<file path="config.mk">
export PLATFORM = asap7
export DESIGN_NAME = mem_ctrl_unit
export DESIGN_NICKNAME = d
export VERILOG_FILES = /design/src/rtl/mem_ctrl_unit.sv
export SDC_FILE = /design/constraint.sdc
export NUM_CORES = 1
export LEC_CHECK = 0
export ABC_AREA = 1
export BUFFER_PORTS_ARGS = -buffer_cell BUFx4_ASAP7_75t_R
export CELL_PAD_IN_SITES_DETAIL_PLACEMENT = 1
export CELL_PAD_IN_SITES_GLOBAL_PLACEMENT = 1
export CORE_UTILIZATION = 34
export CORNER = WC
export CTS_BUF_LIST = BUFx8_ASAP7_75t_R
export DETAILED_ROUTE_END_ITERATION = 8
export PLACE_DENSITY_LB_ADDON = 0.15
export SLEW_MARGIN = 20
export SYNTH_ARGS = -nofsm -noshare
export SYNTH_HDL_FRONTEND = slang
export SYNTH_SLANG_ARGS = --single-unit
</file>
<file path="constraint.sdc">
# times in ps, capacitances in fF
create_clock -name clock -period 970 [get_ports clock]
set_input_delay 145.5 -clock clock [delete_from_list [all_inputs] [get_ports clock]]
set_output_delay 145.5 -clock clock [all_outputs]
set_load 3 [all_outputs]
</file>
<file path="src/rtl/mem_ctrl_unit.sv">
// mem_ctrl_unit: Mini-SRC control sequencer for ld, ldi, st and halt.
// Steps RST/T0-T7/HALT from IR[31:27] and decodes the datapath control strobes.
module mem_ctrl_unit #(
   parameter logic [4:0] OPC_LD   = 5'b00000,
   parameter logic [4:0] OPC_LDI  = 5'b00001,
   parameter logic [4:0] OPC_ST   = 5'b00010,
   parameter logic [4:0] OPC_HALT = 5'b11011
) (
   input  logic        clock,
   input  logic        clear,
   input  logic [31:0] IR,
   input  logic        Stop,
   output logic        PCout,
   output logic        MDRout,
   output logic        Zlowout,
   output logic        BAout,
   output logic        Cout,
   output logic        PCin,
   output logic        MARin,
   output logic        MDRin,
   output logic        IRin,
   output logic        Yin,
   output logic        Zlowin,
   output logic        IncPC,
   output logic        Read,
   output logic        Write,
   output logic        Gra,
   output logic        Grb,
   output logic        Grc,
   output logic        Rin,
   output logic        Rout,
   output logic        Run
);
   typedef enum logic [3:0] {RST, T0, T1, T2, T3, T4, T5, T6, T7, HALT} state_t;
   state_t state;
   logic hold, ld, ldi, st, mem, halt, done, unused_bits;
   logic [9:0] t;
   assign ld   = IR[31:27] == OPC_LD;
   assign ldi  = IR[31:27] == OPC_LDI;
   assign st   = IR[31:27] == OPC_ST;
   assign halt = IR[31:27] == OPC_HALT;
   assign mem  = ld | ldi | st;
   // Edges that would enter T0; only these sample Stop.
   assign done = state == RST || state == T7 || (state == T5 && ldi) || (state == T3 && !mem && !halt);
   always_ff @(posedge clock or negedge clear)
      if (!clear) begin
         state <= RST;
         hold  <= 1'b0;
      end else if (done) begin
         hold <= Stop;
         if (!Stop) state <= T0;
      end else if (state == T3) state <= halt ? HALT : T4;
      else if (state != HALT) state <= state_t'(state + 4'd1);
   // One-hot view of the state; a held state decodes to no strobes.
   assign t = hold ? 10'd0 : 10'd1 << state;
   assign PCout   = t[T0];
   assign IncPC   = t[T0];
   assign PCin    = t[T0];
   assign MARin   = t[T0] | t[T5] & (ld | st);
   assign Read    = t[T1] | t[T6] & ld;
   assign MDRin   = t[T1] | t[T6] & (ld | st);
   assign MDRout  = t[T2] | t[T7] & ld;
   assign IRin    = t[T2];
   assign Grb     = t[T3] & mem;
   assign BAout   = t[T3] & mem;
   assign Yin     = t[T3] & mem;
   assign Cout    = t[T4] & mem;
   assign Zlowin  = t[T4] & mem;
   assign Zlowout = t[T5] & mem;
   assign Gra     = t[T5] & ldi | t[T6] & st | t[T7] & ld;
   assign Rin     = t[T5] & ldi | t[T7] & ld;
   assign Rout    = t[T6] & st;
   assign Write   = t[T7] & st;
   assign Grc     = 1'b0;
   assign Run     = state != HALT;
   assign unused_bits = ^{IR[26:0], t[RST], t[HALT]};
endmodule
</file>
After elaboration in Yosys (flattened, before gate mapping):

Cells that the tools add are included.
W data, S select, Z words.

* add/sub/neg operators: 1
* equal/unequal tests: 8
* shifts and indexed selects: 1
* mux-type cells: 6
* bitwise logic cells: 20
* reductions and logical operators: 12

Operators by type and width (number)
* $mux W4: 5
* $and A1 B1 Y1: 10
* $or A1 B1 Y1: 10
* $mux W9: 1
* $shl A1 B4 Y9 const A: 1
* $eq A4 B3 Y1 const B: 2
* $eq A5 B1 Y1 const B: 1
* $eq A5 B2 Y1 const B: 1
* $eq A5 B5 Y1 const B: 1
* $logic_not A5 Y1: 1
* $add A4 B1 Y4 const B: 1
* $eq A4 B4 Y1 const B: 1
* $logic_not A4 Y1: 1
* $ne A4 B4 Y1 const B: 1
* $logic_and A1 B1 Y1: 3
* $logic_or A1 B1 Y1: 3
* $reduce_bool A3 Y1: 1
* $logic_not A1 Y1: 2
* $ne A2 B2 Y1 const B: 1
* $reduce_and A2 Y1: 1

* register bits after elaboration: 5
* input port bits: 35
* output and inout bits: 20
* word-level logic and storage cells: 50

Depth between registers and ports, before layout:

Gate-level depths: netlist (run 1).

* depth after elaboration: 9
* mapped depth: 9

Worst setup path after synthesis (run 1):

No wires, ideal clock.

* path kind: input-to-output
* from: input port IR[29]
* to: output port Gra
* data arrival time: 347.4 ps
* required time: 824.5 ps
* slack: 477.1 ps
* cell stages on the path: 6
* path buffers: 0
* path through: NOR2x1 > NAND2x1 > NOR2x2 > AND4x2 > INVx2 > NAND3x2

* cells in the longest elaborated chain, start to end: 4

Ends and longest elaborated chain
* start, declared: line 11 `input logic [31:0] IR,`
* $eq A5 B2 Y1: line 40 `assign st = IR[31:27] == OPC_ST;`
* $and A1 B1 Y1
* net Rout: line 31 `output logic Rout,`
* $or A1 B1 Y1 (2 in series): line 70 `assign Gra = t[T5] & ldi | t[T6] & st | t[T7] & ld;`
* end, declared: line 27 `output logic Gra,`

The timed path passes the listed nets, and every way through them passes these cells.

Worst setup path after layout (run 1):

* from: register state[0]
* to: output port Gra

* cells in the longest elaborated chain, start to end: 5

Ends and longest elaborated chain
* start, declared: line 35 `state_t state;`
* start signal, assigned: line 52 `end else if (state == T3) state <= halt ? HALT : T4;`
* start signal, assigned: line 53 `else if (state != HALT) state <= state_t'(state + 4'd1);`
* $shl A1 B4 Y9 (*): line 55 `assign t = hold ? 10'd0 : 10'd1 << state;`
* $mux W9 (*): line 55
* $and A1 B1 Y1: line 70
* $or A1 B1 Y1: line 70
* $or A1 B1 Y1 (*): line 70

Mark *: on every way between the ends. The rest lies on a longest branch, timed or not.

==> metrics.log, run 1 <==
[metrics] per-instance average area after synthesis: about 0.11 um2
[metrics] Vias/cell: 4.98
[metrics] post-synthesis cell count: between 90 and 100
[metrics] endpoint type of the worst setup path: primary output
[metrics] Placement Rows: 20
[metrics] number of hold violations in the final report: 0
[metrics] maximum level of the CTS H-tree: 1
[metrics] Core Region: between 30 and 40 um2
[metrics] net switching power: approximately 0.028 mW
[metrics] height of the die: roughly 7.7 um
[metrics] number of global-route vias before repair: around 860
[metrics] count of pins over their slew limit: 0
[metrics] most frequent cells after synthesis: NAND2x1_ASAP7_75t_R (13), INVx1_ASAP7_75t_R (10), AND2x2_ASAP7_75t_R (7), BUFx2_ASAP7_75t_R (7), NOR2x1_ASAP7_75t_R (7)
[metrics] gp weighted congestion: between 0.4 and 0.5
[metrics] count of nets after finishing: 160
[metrics] I/O Pins: 55
[metrics] Inserted Diodes: 0
[metrics] fill cell count: 229
[metrics] Netlist Area Pre-Place: between 10 and 15 um2
[metrics] Clock Tree Buf Depth: 2
[metrics] remaining antenna violation count: 0
[metrics] fraction of the core area covered by cells at the end of the flow: 49.0%
[metrics] number of synthesis warnings: 1
[metrics] switching power as a share of total power: 45.3%
[metrics] RSZ-0062 raised after global routing: no
[metrics] share of power burned in combinational logic: roughly 63%
[metrics] count of instances resized after the clock tree is built: 0
[metrics] synthesized flop and latch total: 5
[metrics] buffer type at the clock tree root: BUFx8_ASAP7_75t_R
[metrics] Cell Count Post-Placement: 160
[metrics] area of the die: 59.0 um2
[metrics] overall via count from detail_route: between 800 and 900
[metrics] Worst Path Max Fanout: 6
[metrics] fraction of the yosys area taken by sequential cells: about 17%
[metrics] number of failing setup endpoints in the final timing report: 0
[metrics] total of max-cap violations: 0
[metrics] Req. time, crit path: roughly 820 ps
[metrics] area delta synth->final: 35.6%
[metrics] most instantiated flip-flop cell in the synthesis netlist: DFFASRHQNx1_ASAP7_75t_R
[metrics] # Post-CTS Setup Buffers: 0
[metrics] clock-pin slew of the registers on the worst-case setup and hold paths: about 14 ps
[metrics] total routing usage reported by global routing: 4.85%
[metrics] power density over cell area: just over 4000 nW/um2
[metrics] data arrival time of the critical path: 455 ps
[metrics] cell internal pwr: about 0.034 mW
[metrics] cells taking the most area after synthesis: DFFASRHQNx1_ASAP7_75t_R (17%), NAND2x1_ASAP7_75t_R (10%), NOR2x2_ASAP7_75t_R (8.0%)
[metrics] remaining global-route overflow: 0
[metrics] Max rail drop VDD: about 0.0019 V
[metrics] pin count of the biggest net entering global routing: 7
[metrics] Min Clock Period, post-route: between 600 and 700 ps
[metrics] proportion of netlist area held by the largest area contributor: around 17%
[metrics] number of buffers created by CTS: 3
[metrics] area used by multi-input combinational logic: around 7.4 um2
[metrics] clock insertion delay at the later pin of the skew report: 57 ps
[metrics] iteration-0 DRC count of the detailed router: 5
[metrics] Initial Util: 36.2%
[metrics] HP Class: in -> async
[metrics] CTS tree: built
[metrics] first-pass GRT wire length: roughly 370 um
[metrics] unique cell type count in the Yosys netlist: 29
[metrics] transition time of the tightest slew-check pin: between 100 and 150 ps
[metrics] Die Span X: 7.68 um
[metrics] placed wire-length estimate after detailed placement: slightly below 200 um
[metrics] register cell area after layout: about 1.9 um2
[metrics] arithmetic-cell share of the synthesized area counting full adders, half adders and majority gates: 0%
[metrics] largest family of logic cells by synthesized area: simple AND/OR/NAND/NOR gates
[metrics] Compound-Gate Fraction of Synth Area: between 10% and 20%
[metrics] Max-slew headroom: 56.8%
[metrics] DRC violations left: 0
[metrics] simple-gate area share of the yosys netlist: 50.8%
[metrics] # hold bufs at CTS: 0
[metrics] kind of launch point of the worst setup path: flop
[metrics] top cell type by total area after synthesis: DFFASRHQNx1_ASAP7_75t_R
[metrics] result of the run: finished clean
[metrics] count of input and output buffers: 26
[metrics] detailed-route wire length: roughly 220 um
[metrics] start-to-end type of the worst setup path: reg -> out
[metrics] number of iterations in the first detailed-routing pass: 3
[metrics] synthesized-area fraction occupied by xor and xnor cells: 2.93%
[metrics] async set-or-reset flop fraction in the synthesized netlist: 100%
[metrics] fin cells: 164
[metrics] Layout Skew: 0.766 ps
[metrics] portion of the clock cycle consumed by the worst path in the final layout: 61.9%
[metrics] Total Neg Setup Slack: 0 ps
[metrics] proportion of layout cells with a drive suffix above 1: roughly 50%
[metrics] Leak Pwr: 211 nW
[metrics] top-count cell post-synth: NAND2x1_ASAP7_75t_R
[metrics] part of the power in the clock network: between 10% and 20%
[metrics] Reg power frac: just under 20%
[metrics] Clock Sink Count: 5
[metrics] achievable frequency: roughly 1700 MHz
[metrics] routed wire length per instance: around 1.3 um
layout make-up:
class	count	area share (%)
repair buffers	26	17.8
multi-input cells	66	49.7
clock buffers	3	3.53
inverters	17	6.27
tie cells	6	1.76
flip-flops and latches	5	12.7
clock inverters	1	0.294
well taps	40	7.84
worst paths after layout:
path / from / to / slack (ps) / cells after the start
max reg2reg: state[0] / state[3] / 578 / 9
max in group asynchronous: clear / state[0] / 871 / 1
min in group clock: state[2] / state[2] / 112 / 1
min: clear / state[2] / 86 / 1
min reg2reg: state[2] / state[2] / 112 / 1
max: state[0] / Gra / 370 / 6
power groups by stage:
stage | Clock, mW | Combinational, mW | Sequential (mW)
2_1_floorplan | 0 | 0.0346 | 0.0106
3_3_place_gp | 0 | 0.0393 | 0.0123
3_5_place_dp | 0 | 0.0396 | 0.0124
4_1_cts | 0.0105 | 0.0397 | 0.0123
5_1_grt | 0.0108 | 0.0414 | 0.0126
6_report | 0.0105 | 0.0392 | 0.0122
worst max-delay path, cell delays in order (launching register included):
cell and delay [ps]:
DFFASRHQNx1_ASAP7_75t_R 137, INVx3_ASAP7_75t_R 28, NOR2x2_ASAP7_75t_R 28, INVx3_ASAP7_75t_R 23, OR5x2_ASAP7_75t_R 109, NAND3x2_ASAP7_75t_R 26
BUFx4_ASAP7_75t_R 43
sequential cells by signal, summed over array words and instances, names as in the netlist:
register,cells
hold,1
state,4
kinds of logic (layout without fill, tap and decap cells):
| group | count (synthesis) | in the layout |
|---|---|---|
| xor gates and xnor gates | 2 | 2 |
| buffers and inverters | 25 | 47 |
| DFF | 5 | 5 |
| AOI/OAI and AO/OA | 14 | 14 |
| other | 2 | 6 |
| and+or+nand+nor | 50 | 50 |
metal layers:
metal	GRT usage (%)	vias to the layer above	wire length [um]
M1	-	345	-
M2	10.5	419	86
M3	10.0	35	107
M4	1.70	18	12
M5	1.37	0	11
M6	0	0	0
M7	0	-	0
cells in the final DEF, fill, tap and decap left out, types with 2 or more instances in the layout:
cell,count
AND2x2_ASAP7_75t_R,7
AND3x1_ASAP7_75t_R,4
AO21x1_ASAP7_75t_R,3
AO21x2_ASAP7_75t_R,2
AOI21x1_ASAP7_75t_R,2
BUFx4_ASAP7_75t_R,26
BUFx8_ASAP7_75t_R,3
DFFASRHQNx1_ASAP7_75t_R,5
INVx1_ASAP7_75t_R,11
INVx2_ASAP7_75t_R,2
INVx3_ASAP7_75t_R,4
NAND2x1_ASAP7_75t_R,13
NAND2x2_ASAP7_75t_R,4
NAND3x1_ASAP7_75t_R,3
NOR2x1_ASAP7_75t_R,7
NOR2x2_ASAP7_75t_R,6
OAI21x1_ASAP7_75t_R,5
TIEHIx1_ASAP7_75t_R,5
XOR2x2_ASAP7_75t_R,2
through the flow:
stage / area (um2) / hold slack (ps) / worst slack (ps) / power [mW]
final: 14.9 / 86.4 / 370 / 0.0618
after global routing: 14.9 / 86.1 / 353 / 0.0648
after CTS: 14.9 / 86.5 / 368 / 0.0625
after detailed placement: 14.3 / 112 / 399 / 0.0520
after global placement: 14.3 / 111 / 402 / 0.0516
after floorplan: 11.1 / 103 / 477 / 0.0452
No activity file was read; power rests on OpenSTA's default activity.
==> inputs of run 2 (changes only) <==
--- a/config.mk
+++ b/config.mk
@@ -5,11 +5,11 @@
 export SDC_FILE = /design/constraint.sdc
 export NUM_CORES = 1
 export LEC_CHECK = 0
-export ABC_AREA = 1
+export ABC_AREA = 0
 export BUFFER_PORTS_ARGS = -buffer_cell BUFx4_ASAP7_75t_R
 export CELL_PAD_IN_SITES_DETAIL_PLACEMENT = 1
 export CELL_PAD_IN_SITES_GLOBAL_PLACEMENT = 1
-export CORE_UTILIZATION = 34
+export CORE_UTILIZATION = 28
 export CORNER = WC
 export CTS_BUF_LIST = BUFx8_ASAP7_75t_R
 export DETAILED_ROUTE_END_ITERATION = 8
==> constraint.sdc (replaced) <==
# times in ps, capacitances in fF
create_clock -name clock -period 520 [get_ports clock]
set_input_delay 78 -clock clock [delete_from_list [all_inputs] [get_ports clock]]
set_output_delay 78 -clock clock [all_outputs]
set_load 3 [all_outputs]
==> metrics.log, run 2 <==
[metrics] I/O Pins: 55
[metrics] kind of launch point of the worst setup path: flop
[metrics] fraction of the yosys area taken by sequential cells: ~19%
[metrics] Clock Tree Buf Depth: 2
[metrics] overall via count from detail_route: roughly 840
[metrics] Max-slew headroom: 54.3%
[metrics] buffer type at the clock tree root: BUFx8_ASAP7_75t_R
[metrics] count of pins over their slew limit: 0
[metrics] Max stage delay on crit path: 142 ps
[metrics] Placement Rows: 21
[metrics] Clock Sink Count: 5
[metrics] most common cell after layout, fill and taps aside: BUFx4_ASAP7_75t_R
[metrics] endpoint type of the worst setup path: primary output
[metrics] register with the most flip-flops: state
[metrics] detailed-route wire length: ~240 um
[metrics] cell internal pwr: 0.0668 mW
[metrics] fin cells: between 150 and 200
[metrics] gp weighted congestion: between 0.4 and 0.5
[metrics] fraction of M3 tracks used by global routing: slightly above 10%
[metrics] Netlist Area Pre-Place: between 9 and 10 um2
[metrics] share of power burned in combinational logic: roughly 60%
[metrics] Die Span X: roughly 7.9 um
[metrics] HP Class: in -> async
[metrics] crit path setup slack, layout: ~11 ps
[metrics] most instantiated flip-flop cell in the synthesis netlist: DFFASRHQNx1_ASAP7_75t_R
[metrics] Layout Skew: around 1.2 ps
[metrics] clock insertion delay at the later pin of the skew report: around 58 ps
[metrics] worst path cell trace: INVx6 > OR5x1 > OA22x2 > OAI21x1 > BUFx4
[metrics] M2 Track Usage GR: 10.1%
[metrics] number of global-route vias before repair: 868
[metrics] Min Clock Period, post-route: ~510 ps
[metrics] top library cells by usage in the layout, fill and taps aside: BUFx4_ASAP7_75t_R (26), INVx1_ASAP7_75t_R (7), AND3x1_ASAP7_75t_R (6), BUFx2_ASAP7_75t_R (6)
[metrics] remaining antenna violation count: 0
[metrics] number of hold violations in the final report: 0
[metrics] proportion of layout cells with a drive suffix above 1: between 50% and 60%
[metrics] switching power as a share of total power: 41.5%
[metrics] grt peak-use layer: M2
[metrics] placed wire-length estimate after detailed placement: 205 um
[metrics] post-route total power: 0.115 mW
[metrics] total routing usage reported by global routing: under 10%
[metrics] top-count cell post-synth: BUFx2_ASAP7_75t_R
[metrics] number of buffers created by CTS: 3
[metrics] worst-case hold slack: approximately 19 ps
[metrics] Reg power frac: roughly 22%
[metrics] slowest CP cell: DFFASRHQNx1_ASAP7_75t_R
[metrics] number of failing setup endpoints in the final timing report: 0
[metrics] Vias/cell: 5.50
[metrics] iteration-0 DRC count of the detailed router: 6
[metrics] Largest register FFs: 4
[metrics] part of the power in the clock network: 17.1%
[metrics] Req. time, crit path: between 400 and 500 ps
[metrics] worst slack at placement: ~62 ps
[metrics] remaining global-route overflow: 0
[metrics] unique cell type count in the Yosys netlist: 32
[metrics] Total Neg Setup Slack: 0 ps
[metrics] post-synthesis cell count: between 80 and 90
[metrics] count of input and output buffers: 26
[metrics] Leak Pwr: 197 nW
[metrics] total of max-cap violations: 0
[metrics] # Post-CTS Setup Buffers: 2
[metrics] clock-pin slew of the registers on the worst-case setup and hold paths: around 14 ps
[metrics] maximum level of the CTS H-tree: 1
[metrics] pin count of the biggest net entering global routing: 9
[metrics] area of the die: 62.7 um2
[metrics] transition time of the tightest slew-check pin: 146 ps
[metrics] RSZ-0062 raised after global routing: no
[metrics] power density over cell area: roughly 8400 nW/um2
[metrics] top cell type by total area after synthesis: DFFASRHQNx1_ASAP7_75t_R
[metrics] result of the run: finished clean
[metrics] Cell Count Post-Placement: approximately 150
[metrics] CTS tree: built
[metrics] synthesized flop and latch total: 5
[metrics] number of iterations in the first detailed-routing pass: 2
[metrics] start-to-end type of the worst setup path: reg -> out
[metrics] number of synthesis warnings: 1
[metrics] proportion of netlist area held by the largest area contributor: about a fifth
[metrics] most frequent cells after synthesis: BUFx2_ASAP7_75t_R (8), AND3x1_ASAP7_75t_R (6), INVx1_ASAP7_75t_R (6)
[metrics] Initial Util: slightly below 30%
[metrics] Inserted Diodes: 0
[metrics] area delta synth->final: 39.1%
[metrics] cells taking the most area after synthesis: DFFASRHQNx1_ASAP7_75t_R (19%), BUFx2_ASAP7_75t_R (5.9%), AND3x1_ASAP7_75t_R (5.3%)
[metrics] # hold bufs at CTS: 0
[metrics] net switching power: ~0.048 mW
[metrics] async set-or-reset flop fraction in the synthesized netlist: 100%
[metrics] Max rail drop VDD: 0.00357 V
[metrics] count of nets after finishing: approximately 150
[metrics] routed wire length per instance: 1.56 um
[metrics] registers with the most flip-flops: state (4), hold (1)
[metrics] count of instances resized after the clock tree is built: 0
[metrics] per-instance average area after synthesis: about 0.12 um2
[metrics] Core Region: approximately 33 um2
[metrics] GRT M4 Usage: under 10%
[metrics] DRC violations left: 0
[metrics] height of the die: around 7.9 um
[metrics] achievable frequency: ~2000 MHz
[metrics] portion of the clock cycle consumed by the worst path in the final layout: 97.8%
[metrics] data arrival time of the critical path: approximately 430 ps
[metrics] first-pass GRT wire length: between 300 and 400 um
[metrics] Worst Path Max Fanout: 8
-- run 2: cell count changes in the layout (fill, tap and decap cells not counted), sizes merged, moves of 3 or more --
cell / delta
AO221: +3
NAND3: -4
BUF: +7
INV: -7
NOR2: -8
AND2: -3
NAND2: -13
-- run 2: cell type report --
cell class	count	area (um2)
fill	233	19.7
multi-input combinational	53	5.96
timing repair buffer	33	3.18
sequential	5	1.90
tap	42	1.22
inverter	10	0.554
clock buffer	3	0.525
tie	6	0.262
clock inverter	1	0.0437
-- run 2: worst paths after layout --
path,from,endpoint,slack [ps],depth (start not counted)
max,state[0],Gra,11,5
min,clear,state[1],19,1
max reg2reg,state[2],state[1],105,6
min reg2reg,hold,hold,149,2
max in group asynchronous,clear,state[3],488,1
min in group clock,Stop,state[0],78,3
-- run 2: metal layers --
layer	wire length (um)	part of all wire (%)	up-vias
M7	0	0	-
M3	112	47	40
M5	12	5.0	0
M6	0	0	0
M1	-	-	335
M4	20	8.4	14
M2	93	39	453
-- run 2: kinds of logic after synthesis --
kind of cell           Yosys count  share of synthesized area, %
AO/OA/AOI/OAI                   18                          22.0
flip-flops                       5                          19.3
AND/OR/NAND/NOR                 35                          38.8
other                            2                         0.892
buffers and inverters           23                          19.0
-- run 2: power by group through the flow --
stage	sequential, mW	clock (mW)	combinational, mW
5_1_grt	0.0258	0.0202	0.0731
6_report	0.0251	0.0195	0.0698
2_1_floorplan	0.0192	0	0.0669
3_5_place_dp	0.0259	0	0.0671
4_1_cts	0.0252	0.0197	0.0703
3_3_place_gp	0.0257	0	0.0671
-- run 2: metrics by stage --
stage                     area, um2  util (%)
after global placement         12.9      38.7
after detailed placement       12.9      38.7
after floorplan                9.99         -
after CTS                      13.6      40.9
after global routing           13.6      40.9
final                          13.6      40.9
-- run 2: worst max-delay path: cells and delay by family (launching register included) --
family                 cells  cell delay, ps
AOI/OAI and AO/OA          2              65
buffers and inverters      2              76
DFF                        1             142
and+or+nand+nor            1              87
==> inputs of run 3 (changes only) <==
--- a/config.mk
+++ b/config.mk
@@ -5,11 +5,12 @@
 export SDC_FILE = /design/constraint.sdc
 export NUM_CORES = 1
 export LEC_CHECK = 0
-export ABC_AREA = 0
+export ABC_AREA = 1
 export BUFFER_PORTS_ARGS = -buffer_cell BUFx4_ASAP7_75t_R
 export CELL_PAD_IN_SITES_DETAIL_PLACEMENT = 1
 export CELL_PAD_IN_SITES_GLOBAL_PLACEMENT = 1
-export CORE_UTILIZATION = 28
+export CORE_MARGIN = 1
+export CORE_UTILIZATION = 29
 export CORNER = WC
 export CTS_BUF_LIST = BUFx8_ASAP7_75t_R
 export DETAILED_ROUTE_END_ITERATION = 8
==> metrics.log, run 3 (same netlist as run 1, synthesis figures left out) <==
[metrics] # Post-CTS Setup Buffers: 0
[metrics] I/O Pins: 55
[metrics] maximum level of the CTS H-tree: 1
[metrics] number of failing setup endpoints in the final timing report: 0
[metrics] Clock Tree Buf Depth: 2
[metrics] remaining global-route overflow: 0
[metrics] Die Span X: slightly above 8 um
[metrics] transition time of the tightest slew-check pin: around 84 ps
[metrics] first-pass GRT wire length: 393 um
[metrics] number of global-route vias before repair: 848
[metrics] Placement Rows: 22
[metrics] clock insertion delay at the later pin of the skew report: roughly 58 ps
[metrics] Leak Pwr: approximately 220 nW
[metrics] RSZ-0062 raised after global routing: no
[metrics] data arrival time of the critical path: roughly 420 ps
[metrics] count of pins over their slew limit: 0
[metrics] fill cell count: around 260
[metrics] proportion of layout cells with a drive suffix above 1: 51.9%
[metrics] count of nets after finishing: ~170
[metrics] Worst Path Max Fanout: 5
[metrics] Core Region: roughly 36 um2
[metrics] top library cells by usage in the layout, fill and taps aside: BUFx4_ASAP7_75t_R (26), NAND2x1_ASAP7_75t_R (13), INVx1_ASAP7_75t_R (11)
[metrics] Req. time, crit path: between 400 and 500 ps
[metrics] HP Class: in -> async
[metrics] number of buffers created by CTS: 3
[metrics] register with the most flip-flops: state
[metrics] Initial Util: 30.2%
[metrics] most common cell after layout, fill and taps aside: BUFx4_ASAP7_75t_R
[metrics] count of input and output buffers: 26
[metrics] buffer type at the clock tree root: BUFx8_ASAP7_75t_R
[metrics] Max rail drop VDD: ~0.0014 V
[metrics] kind of launch point of the worst setup path: flop
[metrics] count of instances resized after the clock tree is built: 0
[metrics] Vias/cell: roughly 5.2
[metrics] total of max-cap violations: 0
[metrics] endpoint type of the worst setup path: primary output
[metrics] Clock Sink Count: 5
[metrics] clock-pin slew of the registers on the worst-case setup and hold paths: between 10 and 15 ps
[metrics] start-to-end type of the worst setup path: reg -> out
[metrics] iteration-0 DRC count of the detailed router: 0
[metrics] placed wire-length estimate after detailed placement: between 200 and 250 um
[metrics] number of hold violations in the final report: 0
[metrics] Largest register FFs: 4
[metrics] total routing usage reported by global routing: under 10%
[metrics] power density over cell area: just under 8000 nW/um2
[metrics] portion of the clock cycle consumed by the worst path in the final layout: a little over nine tenths
[metrics] Total Neg Setup Slack: 0 ps
[metrics] routed wire length per instance: between 1 and 1.5 um
[metrics] area delta synth->final: 40.0%
[metrics] Max-slew headroom: 73.7%
[metrics] overall via count from detail_route: a little under 900
[metrics] area of the die: 66.4 um2
[metrics] Inserted Diodes: 0
[metrics] remaining antenna violation count: 0
[metrics] Layout Skew: between 0.8 and 0.9 ps
[metrics] fraction of the core area covered by cells at the end of the flow: between 40% and 50%
[metrics] detailed-route wire length: 234 um
[metrics] # hold bufs at CTS: 0
[metrics] number of iterations in the first detailed-routing pass: 1
[metrics] achievable frequency: 1990 MHz
[metrics] DRC violations left: 0
[metrics] Min Clock Period, post-route: 502 ps
[metrics] registers with the most flip-flops: state (4), hold (1)
[metrics] gp weighted congestion: roughly 0.46
[metrics] CTS tree: built
[metrics] result of the run: finished clean
[metrics] pin count of the biggest net entering global routing: 7
[metrics] height of the die: about 8 um
==> run 3: cell types whose count changed in the layout (fill, tap and decap cells not counted), moves of 3 or more <==
cell and delta:
INVx3_ASAP7_75t_R +4, NAND2x2_ASAP7_75t_R +4, NAND2x1_ASAP7_75t_R +9, NOR2x2_ASAP7_75t_R +6, AND4x1_ASAP7_75t_R -3, AND2x2_ASAP7_75t_R +3
INVx1_ASAP7_75t_R +4, NAND3x1_ASAP7_75t_R +3
==> run 3: stage by stage <==
stage | cell area, um2 | setup slack [ps] | total power, mW | std cells | hold WS, ps
CTS | 15.1 | 6.29 | 0.118 | 170 | 19.0
finish | 15.4 | 18.0 | 0.119 | 173 | 19.2
detailed placement | 14.6 | 70.7 | 0.0983 | 166 | 80.6
global route | 15.4 | 1.85 | 0.124 | 173 | 19.8
floorplan | 11.1 | 102 | 0.0842 | 102 | 49.8
global placement | 14.6 | 68.6 | 0.0977 | 166 | 80.5
==> run 3: worst max-delay path: stages (launching register included) <==
cell,delay (ps)
DFFASRHQNx1_ASAP7_75t_R,117
INVx4_ASAP7_75t_R,31
NAND2x2_ASAP7_75t_R,30
NOR2x1_ASAP7_75t_R,40
AND4x2_ASAP7_75t_R,64
INVx2_ASAP7_75t_R,17
NAND3x2_ASAP7_75t_R,22
BUFx4_ASAP7_75t_R,43
==> run 3: cell type report <==
type                    count  area (um2)  area share [%]
repair buffers             31        3.02            19.7
clock buffers               3       0.525            3.42
multi-input cells          66        7.39            48.1
inverters                  17       0.933            6.08
clock inverters             1      0.0437           0.285
well taps                  44        1.28            8.36
flip-flops and latches      5        1.90            12.3
tie cells                   6       0.262            1.71
==> run 3: worst paths after layout <==
path	start	end	slack [ps]	depth (start not counted)
worst max-delay path	state[2]	Gra	18	7
worst min-delay path	clear	state[2]	19	1
worst max register to register	state[1]	state[3]	132	8
worst min register to register	state[2]	state[2]	137	2
max in group asynchronous	clear	state[3]	489	1
min in group clock	Stop	state[1]	101	5
==> run 3: report_power, final <==
group	internal, mW	switching (mW)	leakage, nW	total [mW]
combinational	0.0356	0.0453	195	0.0811
clock	0.0155	0.00398	10.3	0.0195
sequential	0.0141	0.00424	11.1	0.0184
==> run 3: routing by layer <==
| layer | part of all wire [%] | vias up | track usage (%) | wire [um] |
|---|---|---|---|---|
| M1 | - | 355 | - | - |
| M2 | 38 | 471 | 9.58 | 90 |
| M3 | 50 | 45 | 9.59 | 118 |
| M4 | 6.0 | 20 | 1.30 | 14 |
| M5 | 4.3 | 0 | 1.69 | 10 |
| M6 | 0 | 0 | 0 | 0 |
| M7 | 0 | - | 0 | 0 |
